$ cat src/rtl/pipeline_ctrl_pkg.sv
// Shared types for the pipeline stall/flush sequencer: FSM states, per-stage control word,
// counter widths and the RUN-mode priority encoder for branch/load-use/fetch requests.
package pipeline_ctrl_pkg;

    typedef enum logic [1:0] {
        RUN       = 2'd0,
        DMEM_WAIT = 2'd1,
        REDIRECT  = 2'd2
    } ctrl_state_t;

    typedef struct packed {
        logic stallF;
        logic stallD;
        logic stallE;
        logic stallM;
        logic flushD;
        logic flushE;
        logic flushW;
    } pipe_ctl_t;

    localparam int RDR_CNT_W  = 4;
    localparam int WAIT_CNT_W = 8;

    localparam pipe_ctl_t CTL_NONE      = 7'b0000_000;
    localparam pipe_ctl_t CTL_DMEM_HOLD = 7'b1111_001;
    localparam pipe_ctl_t CTL_RESET     = 7'b0000_111;

    // Lower-priority requests, applied whenever no data-memory stall is in force.
    function automatic pipe_ctl_t run_rules(input logic i_flush, input logic i_stall,
                                            input logic i_imem_ready);
        pipe_ctl_t ctl;
        ctl = CTL_NONE;
        if (i_flush) begin
            ctl.flushD = 1'b1;
            ctl.flushE = 1'b1;
        end else if (i_stall) begin
            ctl.stallF = 1'b1;
            ctl.stallD = 1'b1;
            ctl.flushE = 1'b1;
        end else if (!i_imem_ready) begin
            ctl.stallF = 1'b1;
            ctl.flushD = 1'b1;
        end
        return ctl;
    endfunction

endpackage

$ cat src/rtl/pipeline_ctrl_if.sv
// Request/control bundle between the pipeline datapath (master) and the stall/flush
// sequencer (slave).
interface pipeline_ctrl_if;

    logic stall_req;
    logic flush_req;
    logic imem_ready;
    logic dmem_req;
    logic dmem_ready;

    logic stallF;
    logic stallD;
    logic stallE;
    logic stallM;
    logic flushD;
    logic flushE;
    logic flushW;
    logic dmem_err;
    logic busy;

    modport master (
        output stall_req, flush_req, imem_ready, dmem_req, dmem_ready,
        input  stallF, stallD, stallE, stallM, flushD, flushE, flushW, dmem_err, busy
    );

    modport slave (
        input  stall_req, flush_req, imem_ready, dmem_req, dmem_ready,
        output stallF, stallD, stallE, stallM, flushD, flushE, flushW, dmem_err, busy
    );

endinterface

$ cat src/rtl/pipeline_ctrl_sat_counter.sv
// Saturating up-counter with synchronous clear (clear wins over increment).
// Latency: count visible the cycle after i_inc; holds at all-ones.
module sat_counter #(
    parameter int W = 8
) (
    input  logic         clk,
    input  logic         i_clr,
    input  logic         i_inc,
    output logic [W-1:0] o_cnt
);

    logic [W-1:0] r_cnt;

    always_ff @(posedge clk) begin
        if (i_clr) begin
            r_cnt <= '0;
        end else if (i_inc && (r_cnt != {W{1'b1}})) begin
            r_cnt <= r_cnt + W'(1);
        end
    end

    assign o_cnt = r_cnt;

endmodule

$ cat src/rtl/pipeline_ctrl.sv
// Stall/flush sequencer for the F/D/E/M/W pipeline; controls are combinational (same-cycle).
// Optional perf counters (stall_cycles, flush_events) when PIPELINE_CTRL_PERF_EN is defined.
module pipeline_ctrl
    import pipeline_ctrl_pkg::*;
#(
    parameter int REDIRECT_CYCLES = 1,
    parameter int DMEM_TIMEOUT    = 64
`ifdef PIPELINE_CTRL_PERF_EN
    ,
    parameter int CNT_W           = 32
`endif
) (
    input  logic               clk,
    input  logic               reset,
    pipeline_ctrl_if.slave     bus
`ifdef PIPELINE_CTRL_PERF_EN
    ,
    output logic [CNT_W-1:0]   stall_cycles,
    output logic [CNT_W-1:0]   flush_events
`endif
);

    localparam logic [RDR_CNT_W-1:0]  RDR_LOAD  = RDR_CNT_W'(REDIRECT_CYCLES - 1);
    localparam logic [WAIT_CNT_W-1:0] WAIT_MAX  = WAIT_CNT_W'(DMEM_TIMEOUT);
    localparam logic [WAIT_CNT_W-1:0] WAIT_LAST = WAIT_CNT_W'(DMEM_TIMEOUT - 1);
    localparam ctrl_state_t           FLUSH_NXT = (REDIRECT_CYCLES > 1) ? REDIRECT : RUN;

    ctrl_state_t            r_state;
    ctrl_state_t            w_state_nxt;
    logic [RDR_CNT_W-1:0]   r_rdr_cnt;
    logic [RDR_CNT_W-1:0]   w_rdr_nxt;
    logic [WAIT_CNT_W-1:0]  w_wait_cnt;
    logic                   w_wait_inc;
    logic                   w_wait_clr;
    logic                   w_dmem_miss;
    logic                   r_dmem_err;
    pipe_ctl_t              w_ctl;
    pipe_ctl_t              w_ctl_out;

    assign w_dmem_miss = bus.dmem_req & ~bus.dmem_ready;

    always_comb begin
        w_ctl       = CTL_NONE;
        w_state_nxt = r_state;
        w_rdr_nxt   = r_rdr_cnt;
        w_wait_inc  = 1'b0;
        w_wait_clr  = 1'b1;
        case (r_state)
            RUN, REDIRECT: begin
                if (w_dmem_miss) begin
                    // Wait counter is zero outside DMEM_WAIT, so one increment loads it with 1.
                    w_ctl       = CTL_DMEM_HOLD;
                    w_state_nxt = DMEM_WAIT;
                    w_rdr_nxt   = '0;
                    w_wait_inc  = 1'b1;
                    w_wait_clr  = 1'b0;
                end else if (bus.flush_req) begin
                    w_ctl       = run_rules(1'b1, bus.stall_req, bus.imem_ready);
                    w_state_nxt = FLUSH_NXT;
                    w_rdr_nxt   = RDR_LOAD;
                end else if (r_state == REDIRECT) begin
                    w_ctl.flushD = 1'b1;
                    w_rdr_nxt    = r_rdr_cnt - RDR_CNT_W'(1);
                    if (r_rdr_cnt == RDR_CNT_W'(1)) begin
                        w_state_nxt = RUN;
                    end
                end else begin
                    w_ctl = run_rules(1'b0, bus.stall_req, bus.imem_ready);
                end
            end
            DMEM_WAIT: begin
                if (!bus.dmem_ready) begin
                    w_ctl      = CTL_DMEM_HOLD;
                    w_wait_inc = (w_wait_cnt != WAIT_MAX);
                    w_wait_clr = 1'b0;
                end else begin
                    // Requests held during the wait are honoured once, on release.
                    w_ctl = run_rules(bus.flush_req, bus.stall_req, bus.imem_ready);
                    if (bus.flush_req) begin
                        w_state_nxt = FLUSH_NXT;
                        w_rdr_nxt   = RDR_LOAD;
                    end else begin
                        w_state_nxt = RUN;
                    end
                end
            end
            default: begin
                w_state_nxt = RUN;
                w_rdr_nxt   = '0;
            end
        endcase
    end

    always_ff @(posedge clk) begin
        if (reset) begin
            r_state    <= RUN;
            r_rdr_cnt  <= '0;
            r_dmem_err <= 1'b0;
        end else begin
            r_state   <= w_state_nxt;
            r_rdr_cnt <= w_rdr_nxt;
            if (w_wait_inc && (w_wait_cnt == WAIT_LAST)) begin
                r_dmem_err <= 1'b1;
            end
        end
    end

    sat_counter #(.W(WAIT_CNT_W)) u_wait_cnt (
        .clk   (clk),
        .i_clr (reset | w_wait_clr),
        .i_inc (w_wait_inc),
        .o_cnt (w_wait_cnt)
    );

    assign w_ctl_out = reset ? CTL_RESET : w_ctl;

    assign bus.stallF   = w_ctl_out.stallF;
    assign bus.stallD   = w_ctl_out.stallD;
    assign bus.stallE   = w_ctl_out.stallE;
    assign bus.stallM   = w_ctl_out.stallM;
    assign bus.flushD   = w_ctl_out.flushD;
    assign bus.flushE   = w_ctl_out.flushE;
    assign bus.flushW   = w_ctl_out.flushW;
    assign bus.busy     = (r_state != RUN) & ~reset;
    assign bus.dmem_err = r_dmem_err & ~reset;

`ifdef PIPELINE_CTRL_PERF_EN
    // A flush is accepted whenever the data-memory hold is not in force (stallM only set then).
    logic w_flush_acc;
    assign w_flush_acc = bus.flush_req & ~w_ctl_out.stallM & ~reset;

    sat_counter #(.W(CNT_W)) u_stall_cnt (
        .clk   (clk),
        .i_clr (reset),
        .i_inc (w_ctl_out.stallF),
        .o_cnt (stall_cycles)
    );

    sat_counter #(.W(CNT_W)) u_flush_cnt (
        .clk   (clk),
        .i_clr (reset),
        .i_inc (w_flush_acc),
        .o_cnt (flush_events)
    );
`endif

endmodule

$ cat src/flat_wrapper.sv
// flat-port wrapper written by rule: the top's interface ports become plain ports
module pipeline_ctrl_flat import pipeline_ctrl_pkg::*;
#(
    parameter int REDIRECT_CYCLES = 1,
    parameter int DMEM_TIMEOUT    = 64

)
  (clk, reset, bus_stall_req, bus_flush_req, bus_imem_ready, bus_dmem_req, bus_dmem_ready, bus_stallF, bus_stallD, bus_stallE, bus_stallM, bus_flushD, bus_flushE, bus_flushW, bus_dmem_err, bus_busy);
  pipeline_ctrl_if bus_i ();
  input  logic clk;
  input  logic reset;
  input wire logic [$bits(bus_i.stall_req)-1:0] bus_stall_req;
  input wire logic [$bits(bus_i.flush_req)-1:0] bus_flush_req;
  input wire logic [$bits(bus_i.imem_ready)-1:0] bus_imem_ready;
  input wire logic [$bits(bus_i.dmem_req)-1:0] bus_dmem_req;
  input wire logic [$bits(bus_i.dmem_ready)-1:0] bus_dmem_ready;
  output wire logic [$bits(bus_i.stallF)-1:0] bus_stallF;
  output wire logic [$bits(bus_i.stallD)-1:0] bus_stallD;
  output wire logic [$bits(bus_i.stallE)-1:0] bus_stallE;
  output wire logic [$bits(bus_i.stallM)-1:0] bus_stallM;
  output wire logic [$bits(bus_i.flushD)-1:0] bus_flushD;
  output wire logic [$bits(bus_i.flushE)-1:0] bus_flushE;
  output wire logic [$bits(bus_i.flushW)-1:0] bus_flushW;
  output wire logic [$bits(bus_i.dmem_err)-1:0] bus_dmem_err;
  output wire logic [$bits(bus_i.busy)-1:0] bus_busy;
  assign bus_i.stall_req = bus_stall_req;
  assign bus_i.flush_req = bus_flush_req;
  assign bus_i.imem_ready = bus_imem_ready;
  assign bus_i.dmem_req = bus_dmem_req;
  assign bus_i.dmem_ready = bus_dmem_ready;
  assign bus_stallF = bus_i.stallF;
  assign bus_stallD = bus_i.stallD;
  assign bus_stallE = bus_i.stallE;
  assign bus_stallM = bus_i.stallM;
  assign bus_flushD = bus_i.flushD;
  assign bus_flushE = bus_i.flushE;
  assign bus_flushW = bus_i.flushW;
  assign bus_dmem_err = bus_i.dmem_err;
  assign bus_busy = bus_i.busy;
  pipeline_ctrl #(.REDIRECT_CYCLES(REDIRECT_CYCLES), .DMEM_TIMEOUT(DMEM_TIMEOUT)) u_core (.clk(clk), .reset(reset), .bus(bus_i));
endmodule
$ cat config.mk
export PLATFORM = asap7
export DESIGN_NAME = pipeline_ctrl_flat
export DESIGN_NICKNAME = d
export VERILOG_FILES = /design/src/rtl/pipeline_ctrl_pkg.sv /design/src/rtl/pipeline_ctrl_if.sv /design/src/rtl/pipeline_ctrl_sat_counter.sv /design/src/rtl/pipeline_ctrl.sv /design/src/flat_wrapper.sv
export SDC_FILE = /design/constraint.sdc
export NUM_CORES = 1
export LEC_CHECK = 0
export BUFFER_PORTS_ARGS = -buffer_cell BUFx3_ASAP7_75t_R
export CORE_MARGIN = 2
export CORE_UTILIZATION = 29
export CORNER = BC
export CTS_CLUSTER_SIZE = 30
export DETAILED_ROUTE_END_ITERATION = 6
export PLACE_DENSITY = 0.57
export SLEW_MARGIN = 5
export SYNTH_ARGS = -nofsm -noshare
export SYNTH_HDL_FRONTEND = slang
export SYNTH_SLANG_ARGS = --single-unit
$ cat constraint.sdc
# times in ps, capacitances in fF
create_clock -name clk -period 300 [get_ports clk]
set_input_delay 30 -clock clk [delete_from_list [all_inputs] [get_ports clk]]
set_output_delay 30 -clock clk [all_outputs]
set_load 0.5 [all_outputs]
# After elaboration in Yosys (flattened, before gate mapping)
# Index checks and enable logic that the tools add are counted.
[word_totals]
register_bits = 15
wordCells = 61
[op_classes]
addsub = 2
n_eq_ne = 10
muxes = 32
n_bitwise = 6
reduce_logical = 7
[op_table]
columns = ["cell", "count"]
rows = [
  ["2-to-1 mux 7 bit", 4],
  ["2-to-1 mux 4 bit", 6],
  ["2-to-1 mux 2 bit", 8],
  ["one-hot mux 7 bit (2 select lines)", 1],
  ["2-to-1 mux 1 bit", 9],
  ["adder 8 x 1 -> 8 bit (second input constant)", 1],
  ["== test 8 x 6 -> 1 bit (second input constant)", 1],
  ["!= test 4 x 2 -> 1 bit (second input constant)", 2],
  ["!= test 8 x 7 -> 1 bit (second input constant)", 1],
  ["!= test 8 bit (second input constant)", 1],
  ["one-hot mux 4 bit (2 select lines)", 1],
  ["AND reduction 3 bit", 2],
  ["== test 4 x 1 -> 1 bit (second input constant)", 1],
  ["!= test 2 bit (second input constant)", 2],
  ["one-hot mux 1 bit (2 select lines)", 2],
  ["one-hot mux 2 bit (2 select lines)", 1],
  ["subtractor 4 x 1 -> 4 bit (second input constant)", 1],
  ["bitwise AND 1 bit", 3],
  ["== test 2 x 1 -> 1 bit (second input constant)", 1],
  ["== test 2 bit (second input constant)", 1],
  ["logical AND 1 bit", 2],
  ["logical NOT 2 bit", 1],
  ["NOT 1 bit", 2],
  ["nonzero test 2 bit", 1],
  ["other kinds (2)", 2],
]

# Longest topological paths before layout
# Gate-level depths: netlist of the first run.
[depth]
ltp_word = 7
depth_mapped = 5
depth_no_buf = 4

# Cells and area by module
# Synthesis of the first run repeated with hierarchy kept, for this count alone.
[unflattened]
cells_unflattened = 74
hier_area_um2 = 8.675
[modules_own_cells]
columns = ["mod", "n_inst", "cells_per_inst", "area_each_um2", "seq_area_each_um2"]
rows = [
  ["sat_counter", 1, 45, 5.599, 2.333],
  ["pipeline_ctrl", 1, 29, 3.076, 0.583],
]

# Worst setup path before layout of the first run
# OpenSTA, ideal clock, no wires.
[synth_path]
path_kind = "register to register"
start = "register u_core.u_wait_cnt.r_cnt[0] (netlist: u_core.u_wait_cnt.o_cnt[0])"
end = "register u_core.u_wait_cnt.r_cnt[3] (netlist: u_core.u_wait_cnt.o_cnt[3])"
arrival_time_ps = 154.4
t_required_ps = 284.8
path_slack_ps = 130.4
stages_incl_launch_ff = 6
synth_period_minus_slack_ps = 169.6
path_cell_list = "DFFHQNx1 OR5x1 OR3x1 BUFx6f NAND2x1 AND3x2"
[synth_via]
elab_chain_cells = 4
[synth_lines]
columns = ["element", "line", "source"]
rows = [
  ["from (decl)", "pipeline_ctrl_sat_counter.sv:12", "logic [W-1:0] r_cnt;"],
  ["from (signal assigned)", "pipeline_ctrl_sat_counter.sv:18", "r_cnt <= r_cnt + W'(1);"],
  ["!= test 8 x 7 -> 1 bit", "pipeline_ctrl.sv:74", "w_wait_inc = (w_wait_cnt != WAIT_MAX);"],
  ["2-to-1 mux 1 bit", "pipeline_ctrl.sv:72", "if (!bus.dmem_ready) begin"],
  ["one-hot mux 1 bit (2 select lines)", "pipeline_ctrl.sv:48", "case (r_state)"],
  ["logical AND 1 bit", "pipeline_ctrl_sat_counter.sv:17", "end else if (i_inc && (r_cnt != {W{1'b1}})) begin"],
]
# Parallel ways exist; a longest one is shown, timed or not.
# A chain may end at the register's enable or synchronous reset.

# Worst setup path after layout of the first run
[layout_path]
start = "register u_core.r_state[0]"
end = "output port bus_flushD"
[layout_via]
elab_chain_cells = 6
[layout_lines]
columns = ["element", "line", "source"]
rows = [
  ["from (decl)", "pipeline_ctrl.sv:28", "ctrl_state_t r_state;"],
  ["from (signal assigned)", "pipeline_ctrl.sv:100", "r_state <= w_state_nxt;"],
  ["== test 2 bit", "pipeline_ctrl.sv:48, pipeline_ctrl.sv:61", ""],
  ["2-to-1 mux 1 bit", "pipeline_ctrl.sv:61", "end else if (r_state == REDIRECT) begin"],
  ["2-to-1 mux 7 bit", "pipeline_ctrl.sv:57", "end else if (bus.flush_req) begin"],
  ["2-to-1 mux 7 bit", "pipeline_ctrl.sv:50", "if (w_dmem_miss) begin"],
  ["one-hot mux 7 bit (2 select lines) (*)", "pipeline_ctrl.sv:48", ""],
  ["2-to-1 mux 7 bit (*)", "pipeline_ctrl.sv:115", "assign w_ctl_out = reset ? CTL_RESET : w_ctl;"],
  ["to (decl)", "flat_wrapper.sv:21", "output wire logic [$bits(bus_i.flushD)-1:0] bus_flushD;"],
]
# Mark *: on every way between the ends. The rest lies on a longest branch, timed or not.

==> results of run 1 <==
-- worst reg2reg max path, delay by kind of cell, from the launching register on --
family        cells  stage delay, ps
flops             1              50
simple gates      4             121
-- power by group --
group | switching (W) | internal (W) | leakage [nW]
combinational | 0.00000811 | 0.00000950 | 5.10
sequential | 0.000000827 | 0.0000506 | 1.65
clock | 0.0000186 | 0.0000214 | 0.217
-- flip-flops by register name, summed over array words and instances, names as in the netlist --
name / cells
u_core.r_state: 1
u_core.r_dmem_err: 1
u_core.u_wait_cnt.o_cnt: 8
-- through the flow --
step | area, µm² | util
2_1_floorplan | 9.93 | -
3_3_place_gp | 11.9 | 0.364
3_5_place_dp | 11.9 | 0.364
4_1_cts | 12.2 | 0.374
5_1_grt | 12.2 | 0.374
6_report | 12.2 | 0.374
-- worst min-delay path by stage --
stage,startpoint,to,slack [ps],cells past startpoint
floorplan,u_core.r_dmem_err$_SDFFE_PP0P_,u_core.r_dmem_err$_SDFFE_PP0P_,35,1
global placement,u_core.r_dmem_err$_SDFFE_PP0P_,u_core.r_dmem_err$_SDFFE_PP0P_,36,1
detailed placement,u_core.r_dmem_err$_SDFFE_PP0P_,u_core.r_dmem_err$_SDFFE_PP0P_,36,1
CTS,reset,u_core.r_dmem_err$_SDFFE_PP0P_,9,2
global route,reset,u_core.r_dmem_err$_SDFFE_PP0P_,9,2
finish,reset,u_core.r_dmem_err$_SDFFE_PP0P_,9,2
-- cell type report --
| type | instances | area share |
|---|---|---|
| clock buffer | 4 | 0.0274 |
| sequential | 10 | 0.238 |
| inverter | 14 | 0.0560 |
| timing repair buffer | 15 | 0.107 |
| tap | 42 | 0.100 |
| multi-input combinational | 52 | 0.471 |
-- cell usage after synthesis --
| cell type | number | area, µm² |
|---|---|---|
| INVx1 | 12 | 0.525 |
| OA21x2 | 4 | 0.408 |
| OA211x2 | 3 | 0.350 |
| INVx4 | 1 | 0.0875 |
| OR4x1 | 3 | 0.306 |
| DFFHQNx1 | 10 | 2.92 |
| OR2x2 | 2 | 0.175 |
| BUFx6f | 2 | 0.292 |
| BUFx2 | 2 | 0.146 |
| OR5x1 | 4 | 0.467 |
| BUFx4f | 1 | 0.117 |
| OA221x2 | 1 | 0.233 |
| INVx3 | 1 | 0.0729 |
| AOI21x1 | 3 | 0.350 |
| OAI21x1 | 3 | 0.350 |
| AO31x2 | 1 | 0.233 |
| AND4x2 | 1 | 0.117 |
| NOR2x1 | 6 | 0.525 |
| AO211x2 | 1 | 0.233 |
| AOI211x1 | 1 | 0.175 |
| AND2x2 | 1 | 0.0875 |
| AOI221x1 | 1 | 0.204 |
| AO21x1 | 5 | 0.437 |
| NAND2x1 | 5 | 0.437 |
| AND3x2 | 3 | 0.306 |
| OR2x4 | 1 | 0.117 |
| OR3x1 | 3 | 0.262 |
-- cells by family (layout without fill, tap and decap cells) --
group | Yosys count | after routing | share of synthesized area
buffers and inverters | 19 | 33 | 0.125
AND/OR/NAND/NOR | 29 | 29 | 0.282
flip-flops | 10 | 10 | 0.294
AO/OA/AOI/OAI | 23 | 23 | 0.300
-- per-layer routing --
layer  global-route usage  wire, µm  share of wire
M2                 0.0520        82           0.43
M3                 0.0480        87           0.46
M4                 0.0165        14          0.074
M5                0.00462         5          0.026
M6                      0         0              0
M7                      0         0              0
==> reports/results.txt, run 1 <==
Commonest non-fill, non-tap cell in the layout = BUFx3
RSZ-0062 raised after global routing = no
Critical Path RT = 270 ps
Critical path arrival = 170 ps
CTS sink cnt = 10
Synthesized area = 9.93 µm²
Post-CTS Setup Bufs = 0
Number of routed nets with antenna violations = 0
H-tree level count = 1
Post-CTS Resized = 0
Syn Area/Cell = 0.123 µm²
CP peak stage delay = 56 ps
Die ar. = 97.0 µm²
Setup Total Neg Slack = 0 ps
Max Fclk = 5000 MHz
Leak pwr = 6.97 nW
Final nets = 103
Routed len/inst = 1.39 µm
Final worst slack = 100 ps
GRT Total Usage = 0.0249
Status = completed
Max rail drop VDD = 4.24 mV
Mapped Cells = 81
R2r startpoint = u_core.u_wait_cnt.o_cnt[0]$_SDFFE_PP0P_
Clock root buffer = BUFx2
Vias per cell = 5.40
Max Cap Viol = 0
Port-buffer cells = 15
CP max stage cell = DFFHQNx1
R2R depth = 4
Latest clock arrival within the worst-skew pair = 30 ps
Hold-fix buffers, CTS = 0
FF+latch count, synth = 10
Num CTS Buffers = 3
Critical path endpoint = bus_flushD
Most frequent cells in the layout = BUFx3, INVx1, DFFHQNx1
Die Y = 9.85 µm
Placed insts = 133
# diodes = 0
Finished Layout Cells = 137
Buf/Inv on CP = 1
Final Slew Violations = 0
Largest net degree at the start of global routing = 11
Crit path from = u_core.r_state[0]$_SDFFE_PP0P_
GRT Residual Overflow = 0
Mapped Nets = 88
Hpwl dp = 160 µm
R2R setup slack = 123 ps
DRC violations left = 0
Crit path depth = 3
Core area = 32.8 µm²
Area delta synth->final = 23.3%
Final GP Congestion = 0.507
1st-iter DRT viols = 20
Final hold vios = 0
Register Area = 2.92 µm²
Initial Util = 0.303
Slew headroom = 0.845
Placement Setup Slack = 119 ps
DRT Pass-1 Iters = 2
First-pass GRT wire length = 318 µm
Sequential share of the synthesized area = 0.294
Crit Path Class = reg -> out
Share of cells above drive strength 1 = 0.411
DRT Wirelength = 190 µm
Critical Path Fanout Max = 10
Routed vias = 740
Tightest Pin Transition = 49.7 ps
Crit-path cells = AO211x2, OA21x2, BUFx3
Total power = 0.000109 W
Synth warn = 1
Delay-heaviest family, CP = compound AO/OA/AOI/OAI gates
Io pins = 16
Clock transition at the registers of the reported paths = 15 ps
Critical Path Start Type = register
Post-synth cell types = 27
Die width = 9.85 µm
Final period util = 0.666
Fin Clk Skew = 1.57 ps
Final Setup Violations = 0
Area of the multi-input gates = 5.77 µm²
Vias in the first global route = 700
Worst r2r dst = u_core.u_wait_cnt.o_cnt[3]$_SDFFE_PP0P_
WHS = 9.05 ps
Hold WC Path Type = in -> reg
Max clock buf depth = 2
Cell Rows = 21
CTS tree = built
Min Tclk post-route = 200 ps
FILL cells = 174
Pwr Density = 8900 mW/mm²
Setup crit end kind = output pin
Note: power is estimated with default switching activity, not from simulation.
==> inputs of run 2 (changes only) <==
--- a/config.mk
+++ b/config.mk
@@ -11,7 +11,7 @@
 export CORNER = BC
 export CTS_CLUSTER_SIZE = 30
 export DETAILED_ROUTE_END_ITERATION = 6
-export PLACE_DENSITY = 0.57
+export PLACE_DENSITY = 0.59
 export SLEW_MARGIN = 5
 export SYNTH_ARGS = -nofsm -noshare
 export SYNTH_HDL_FRONTEND = slang
==> constraint.sdc (replaced) <==
# times in ps, capacitances in fF
create_clock -name clk -period 165 [get_ports clk]
set_input_delay 16.5 -clock clk [delete_from_list [all_inputs] [get_ports clk]]
set_output_delay 16.5 -clock clk [all_outputs]
set_load 0.5 [all_outputs]
==> reports/results.txt, run 2 (synthesis gave the netlist of run 1 again) <==
Core area = 32.8 µm² (unchanged)
R2r startpoint = u_core.u_wait_cnt.o_cnt[0]$_SDFFE_PP0P_ (unchanged)
Final GP Congestion = 0.489 (was 0.507)
Pwr Density = 15,000 mW/mm² (was 8900 mW/mm²)
CP max stage cell = DFFHQNx1 (unchanged)
H-tree level count = 1 (unchanged)
Routed vias = 828 (was 740)
Fin Clk Skew = 1.70 ps (was 1.57 ps)
Max clock buf depth = 2 (unchanged)
Crit path depth = 5 (was 3)
Final nets = 116 (was 103)
Latest clock arrival within the worst-skew pair = 30 ps (about the same)
Status = completed (unchanged)
FILL cells = 183 (was 174)
Hpwl dp = 180 µm (was 160 µm)
M2 wire length = 81 µm (was 82 µm)
Setup crit end kind = register (was output pin)
M3 Wirelength = 106 µm (was 87 µm)
Register Area = 2.93 µm² (was 2.92 µm²)
RSZ-0062 raised after global routing = no (unchanged)
First-pass GRT wire length = 351 µm (was 318 µm)
Tightest Pin Transition = 45.4 ps (was 49.7 ps)
Die Y = 9.85 µm (unchanged)
Crit path from = u_core.u_wait_cnt.o_cnt[0]$_SDFFE_PP0P_ (was u_core.r_state[0]$_SDFFE_PP0P_)
R2R depth = 5 (was 4)
Port-buffer cells = 15 (unchanged)
Crit-path cells = BUFx3, OR4x1, AOI211x1, AO21x1, AND3x2 (was AO211x2, OA21x2, BUFx3)
Final core occ = 0.410 (was 0.374)
Largest net degree at the start of global routing = 8 (was 11)
Number of routed nets with antenna violations = 0 (unchanged)
Min Tclk post-route = 159 ps
Critical path arrival = 183 ps (was 170 ps)
DRT Wirelength = 217 µm (was 190 µm)
GRT Residual Overflow = 0 (unchanged)
Cell Rows = 21 (unchanged)
Hold WC Path Type = in -> reg (unchanged)
CTS sink cnt = 10 (unchanged)
1st-iter DRT viols = 22 (was 20)
Area of the multi-input gates = 5.77 µm² (unchanged)
Buf/Inv on CP = 1 (unchanged)
Commonest non-fill, non-tap cell in the layout = BUFx3 (unchanged)
Initial Util = 0.303 (unchanged)
Die width = 9.85 µm (unchanged)
Die ar. = 97.0 µm² (unchanged)
Most frequent cells in the layout = BUFx3, INVx1, DFFHQNx1 (unchanged)
R2R setup slack = 6 ps (was 123 ps)
Final Slew Violations = 0 (unchanged)
Crit Path Class = reg -> reg (was reg -> out)
Clock transition at the registers of the reported paths = 16 ps (was 15 ps)
WL M4 = 10 µm (was 14 µm)
DRT Pass-1 Iters = 2 (unchanged)
Io pins = 16 (unchanged)
Share of cells above drive strength 1 = 0.491 (was 0.411)
Critical Path RT = 189 ps (was 270 ps)
Routed len/inst = 1.45 µm (was 1.39 µm)
Leak pwr = 8.92 nW (was 6.97 nW)
Max Cap Viol = 0 (unchanged)
Largest register FFs = 8 (unchanged)
Vias in the first global route = 788 (was 700)
WHS = 7.37 ps (was 9.05 ps)
Critical path endpoint = u_core.u_wait_cnt.o_cnt[4]$_SDFFE_PP0P_ (was bus_flushD)
Vias per cell = 5.52 (was 5.40)
Critical Path Fanout Max = 5 (was 10)
Final hold vios = 0 (unchanged)
Delay-heaviest family, CP = simple AND/OR/NAND/NOR gates (was compound AO/OA/AOI/OAI gates)
Area delta synth->final = 35.4% (was 23.3%)
Max Fclk = 6290 MHz
Final period util = 0.964
Worst r2r dst = u_core.u_wait_cnt.o_cnt[4]$_SDFFE_PP0P_ (was u_core.u_wait_cnt.o_cnt[3]$_SDFFE_PP0P_)
Max rail drop VDD = 7.66 mV (was 4.24 mV)
GRT Total Usage = 0.0284 (was 0.0249)
Clock root buffer = BUFx2 (unchanged)
Final Setup Violations = 0 (unchanged)
Critical Path Start Type = register (unchanged)
CP peak stage delay = 40 ps (was 56 ps)
Num CTS Buffers = 3 (unchanged)
# diodes = 0 (unchanged)
DRC violations left = 0 (unchanged)
CTS tree = built (unchanged)
Slew headroom = 0.858 (was 0.845)
-- run 2: cell count changes in the layout (fill, tap and decap cells not counted) --
cell	delta
BUFx3	+11
BUFx2	+1
BUFx6f	+1
DFFHQNx1	-1
DFFHQNx2	+1
-- run 2: power by group --
| group | total, W | leakage, nW | switching [W] | internal, W |
|---|---|---|---|---|
| registers | 0.0000930 | 1.69 | 0.000000906 | 0.0000921 |
| logic | 0.0000348 | 7.01 | 0.0000159 | 0.0000189 |
| clock network | 0.0000738 | 0.217 | 0.0000348 | 0.0000389 |
| total | 0.000202 | 8.92 | 0.0000516 | 0.000150 |
-- run 2: tightest hold or removal path, delay by kind of cell --
kind	cells	cell delay [ps]
buffers and inverters	2	25
AOI/OAI and AO/OA	1	7
-- run 2: per-layer routing --
layer,part of all wire,vias up,global-route usage
M1,-,336,-
M2,0.37,439,0.0517
M3,0.49,35,0.0568
M4,0.046,18,0.00701
M5,0.083,0,0.0239
M6,0,0,0
M7,0,-,0
-- run 2: worst min-delay path by stage --
stage | startpoint | to | slack [ps] | depth (start not counted)
after floorplan | reset | u_core.r_dmem_err$_SDFFE_PP0P_ | 30 | 2
after global placement | reset | u_core.r_dmem_err$_SDFFE_PP0P_ | 29 | 2
after detailed placement | reset | u_core.r_dmem_err$_SDFFE_PP0P_ | 29 | 2
after CTS | reset | u_core.r_dmem_err$_SDFFE_PP0P_ | 7 | 3
after global routing | reset | u_core.r_dmem_err$_SDFFE_PP0P_ | 6 | 3
final | reset | u_core.r_dmem_err$_SDFFE_PP0P_ | 7 | 3
-- run 2: per-stage QoR --
stage	TNS [ps]	instances	instance area (µm²)	setup WS, ps	power (W)
after detailed placement	0	143	12.8	2.93	0.000130
final	0	150	13.4	5.93	0.000202
after global placement	0	143	12.8	3.07	0.000129
after floorplan	-1.43	81	9.93	-1.02	0.000116
after global routing	0	150	13.4	1.26	0.000208
after CTS	0	149	13.4	2.13	0.000203
-- run 2: repair_timing --
item	CTS	global route
gates resized for setup	1	0
setup buffers	1	1
setup endpoints to repair	6	2
pin swaps	1	0
hold buffers	1	0
cloned	0	0
hold endpoints to repair	1	0
-- run 2: final cells by class --
cell class              instances  share of cell area
multi-input cells              52               0.429
flip-flops and latches         10               0.218
repair buffers                 28               0.185
well taps                      42              0.0911
inverters                      14              0.0510
clock buffers                   4              0.0249
==> inputs of run 3 (changes only) <==
==> constraint.sdc (replaced) <==
# times in ps, capacitances in fF
create_clock -name clk -period 165 [get_ports clk]
set_input_delay 16.5 -clock clk [delete_from_list [all_inputs] [get_ports clk]]
set_output_delay 16.5 -clock clk [all_outputs]
set_load 10 [all_outputs]
==> reports/results.txt, run 3 (synthesis gave the netlist of run 1 again) <==
Slew headroom = 0.854 (was 0.858)
Crit-path cells = AO211x2, OA21x2, BUFx6f (was BUFx3, OR4x1, AOI211x1, AO21x1, AND3x2)
Crit path depth = 3 (was 5)
Cell Area, Placed = 12.8 µm² (about the same)
Final worst slack = 3.73 ps (was 5.93 ps)
R2R setup slack = 5 ps (was 6 ps)
Delay-heaviest family, CP = compound AO/OA/AOI/OAI gates (was simple AND/OR/NAND/NOR gates)
Die ar. = 97.0 µm² (unchanged)
Fin Clk Skew = 1.60 ps (was 1.70 ps)
Initial Util = 0.303 (unchanged)
CTS sink cnt = 10 (unchanged)
Leak pwr = 9.05 nW (was 8.92 nW)
Routed len/inst = 1.39 µm (was 1.45 µm)
CTS tree = built (unchanged)
Final hold vios = 0 (unchanged)
Io pins = 16 (unchanged)
Die width = 9.85 µm (unchanged)
CP max stage cell = DFFHQNx2 (was DFFHQNx1)
Port-buffer cells = 15 (unchanged)
Crit Path Class = reg -> out (was reg -> reg)
DRC violations left = 0 (unchanged)
R2r startpoint = u_core.u_wait_cnt.o_cnt[0]$_SDFFE_PP0P_ (unchanged)
Final GP Congestion = 0.463 (was 0.489)
Routed vias = 805 (was 828)
Num CTS Buffers = 3 (unchanged)
Latest clock arrival within the worst-skew pair = 29 ps (was 30 ps)
Clock transition at the registers of the reported paths = 14 ps (was 16 ps)
H-tree level count = 1 (unchanged)
GRT Total Usage = 0.0275 (was 0.0284)
Placement Setup Slack = 1.96 ps (was 2.93 ps)
Final Setup Violations = 0 (unchanged)
Number of routed nets with antenna violations = 0 (unchanged)
Critical Path RT = 149 ps (was 189 ps)
Critical path arrival = 145 ps (was 183 ps)
# diodes = 0 (unchanged)
Clock root buffer = BUFx2 (unchanged)
Crit path from = u_core.r_state[0]$_SDFFE_PP0P_ (was u_core.u_wait_cnt.o_cnt[0]$_SDFFE_PP0P_)
GRT Residual Overflow = 0 (unchanged)
Most frequent cells in the layout = BUFx3, INVx1, DFFHQNx1 (unchanged)
First-pass GRT wire length = 346 µm (was 351 µm)
Final core occ = 0.414 (was 0.410)
Share of cells above drive strength 1 = 0.509 (was 0.491)
Max rail drop VDD = 9.57 mV (was 7.66 mV)
Max clock buf depth = 2 (unchanged)
Largest register FFs = 8 (unchanged)
Core area = 32.8 µm² (unchanged)
DRT Pass-1 Iters = 2 (unchanged)
Max Fclk = 6200 MHz (was 6290 MHz)
Critical Path Start Type = register (unchanged)
DRT Wirelength = 208 µm (was 217 µm)
CP peak stage delay = 45 ps (was 40 ps)
Vias in the first global route = 739 (was 788)
Min Tclk post-route = 161 ps (was 159 ps)
Area delta synth->final = 36.6% (was 35.4%)
Status = completed (unchanged)
Final period util = 0.977 (was 0.964)
Setup crit end kind = output pin (was register)
Buf/Inv on CP = 1 (unchanged)
Final nets = 117 (was 116)
R2R depth = 4 (was 5)
Worst r2r dst = u_core.u_wait_cnt.o_cnt[5]$_SDFFE_PP0P_ (was u_core.u_wait_cnt.o_cnt[4]$_SDFFE_PP0P_)
Final Slew Violations = 0 (unchanged)
Commonest non-fill, non-tap cell in the layout = BUFx3 (unchanged)
RSZ-0062 raised after global routing = yes (was no)
Critical path endpoint = bus_flushD (was u_core.u_wait_cnt.o_cnt[4]$_SDFFE_PP0P_)
1st-iter DRT viols = 16 (was 22)
Die Y = 9.85 µm (unchanged)
Hold WC Path Type = in -> reg (unchanged)
Largest net degree at the start of global routing = 8 (unchanged)
Pwr Density = 15,100 mW/mm² (was 15,000 mW/mm²)
Cell Rows = 21 (unchanged)
Vias per cell = 5.37 (was 5.52)
Hpwl dp = 175 µm (was 180 µm)
Critical Path Fanout Max = 7 (was 5)
Max Cap Viol = 0 (unchanged)
Final instance area = 13.6 µm² (was 13.4 µm²)
Tightest Pin Transition = 46.7 ps (was 45.4 ps)
## run 3: cell types whose count changed in the layout (fill, tap and decap cells not counted)
cell and change:
BUFx6f +2, AO21x2 +1, BUFx4f -1, INVx1 -1, AO21x1 -1, INVx2 +1
BUFx3 -1
## run 3: routing by layer
metal  track usage  vias to the layer above  wire length [µm]
M7               0                        -                 0
M6               0                        0                 0
M5          0.0143                        0                13
M4          0.0124                       17                13
M3          0.0549                       40               105
M2          0.0525                      411                76
M1               -                      337                 -
## run 3: how the worst min path moves through the flow
| stage | cells past startpoint | slack [ps] | to | startpoint |
|---|---|---|---|---|
| 6_report | 3 | 8 | u_core.r_dmem_err$_SDFFE_PP0P_ | reset |
| 4_1_cts | 3 | 8 | u_core.r_dmem_err$_SDFFE_PP0P_ | reset |
| 3_3_place_gp | 2 | 29 | u_core.r_dmem_err$_SDFFE_PP0P_ | reset |
| 2_1_floorplan | 2 | 30 | u_core.r_dmem_err$_SDFFE_PP0P_ | reset |
| 3_5_place_dp | 2 | 29 | u_core.r_dmem_err$_SDFFE_PP0P_ | reset |
| 5_1_grt | 3 | 8 | u_core.r_dmem_err$_SDFFE_PP0P_ | reset |
## run 3: area by class of cell
class	count	area (µm²)
Multi-Input combinational cell	52	5.79
Fill cell	174	19.2
Sequential cell	10	2.93
Timing Repair Buffer	29	2.70
Tap cell	42	1.22
Clock buffer	3	0.219
Inverter	14	0.700
## run 3: what timing repair did
action	in CTS	in global routing
resized for setup	4	4
setup endpoints to repair	6	3
pin swaps	1	1
endpoints found under the hold margin	1	0
setup buffers	2	1
hold buffers	1	0
## run 3: through the flow
stage / instances / TNS (ps) / power (W) / hold slack [ps]
6_report: 150 / 0 / 0.000204 / 8.02
3_5_place_dp: 143 / 0 / 0.000148 / 28.7
3_3_place_gp: 143 / 0 / 0.000147 / 28.8
5_1_grt: 150 / -0.680 / 0.000210 / 7.77
4_1_cts: 149 / 0 / 0.000203 / 7.98
2_1_floorplan: 81 / -1.43 / 0.000134 / 30.3
## run 3: tightest hold or removal path, cell delays in order
cell,delay [ps]
BUFx2,10
BUFx3,15
OAI21x1,7
## run 3: power breakdown
group | total [W] | internal [W] | leakage, nW | switching (W)
sequential | 0.0000929 | 0.0000924 | 1.69 | 0.000000581
combinational | 0.0000567 | 0.0000229 | 7.23 | 0.0000338
clock | 0.0000547 | 0.0000245 | 0.130 | 0.0000302
total | 0.000204 | 0.000140 | 9.05 | 0.0000646
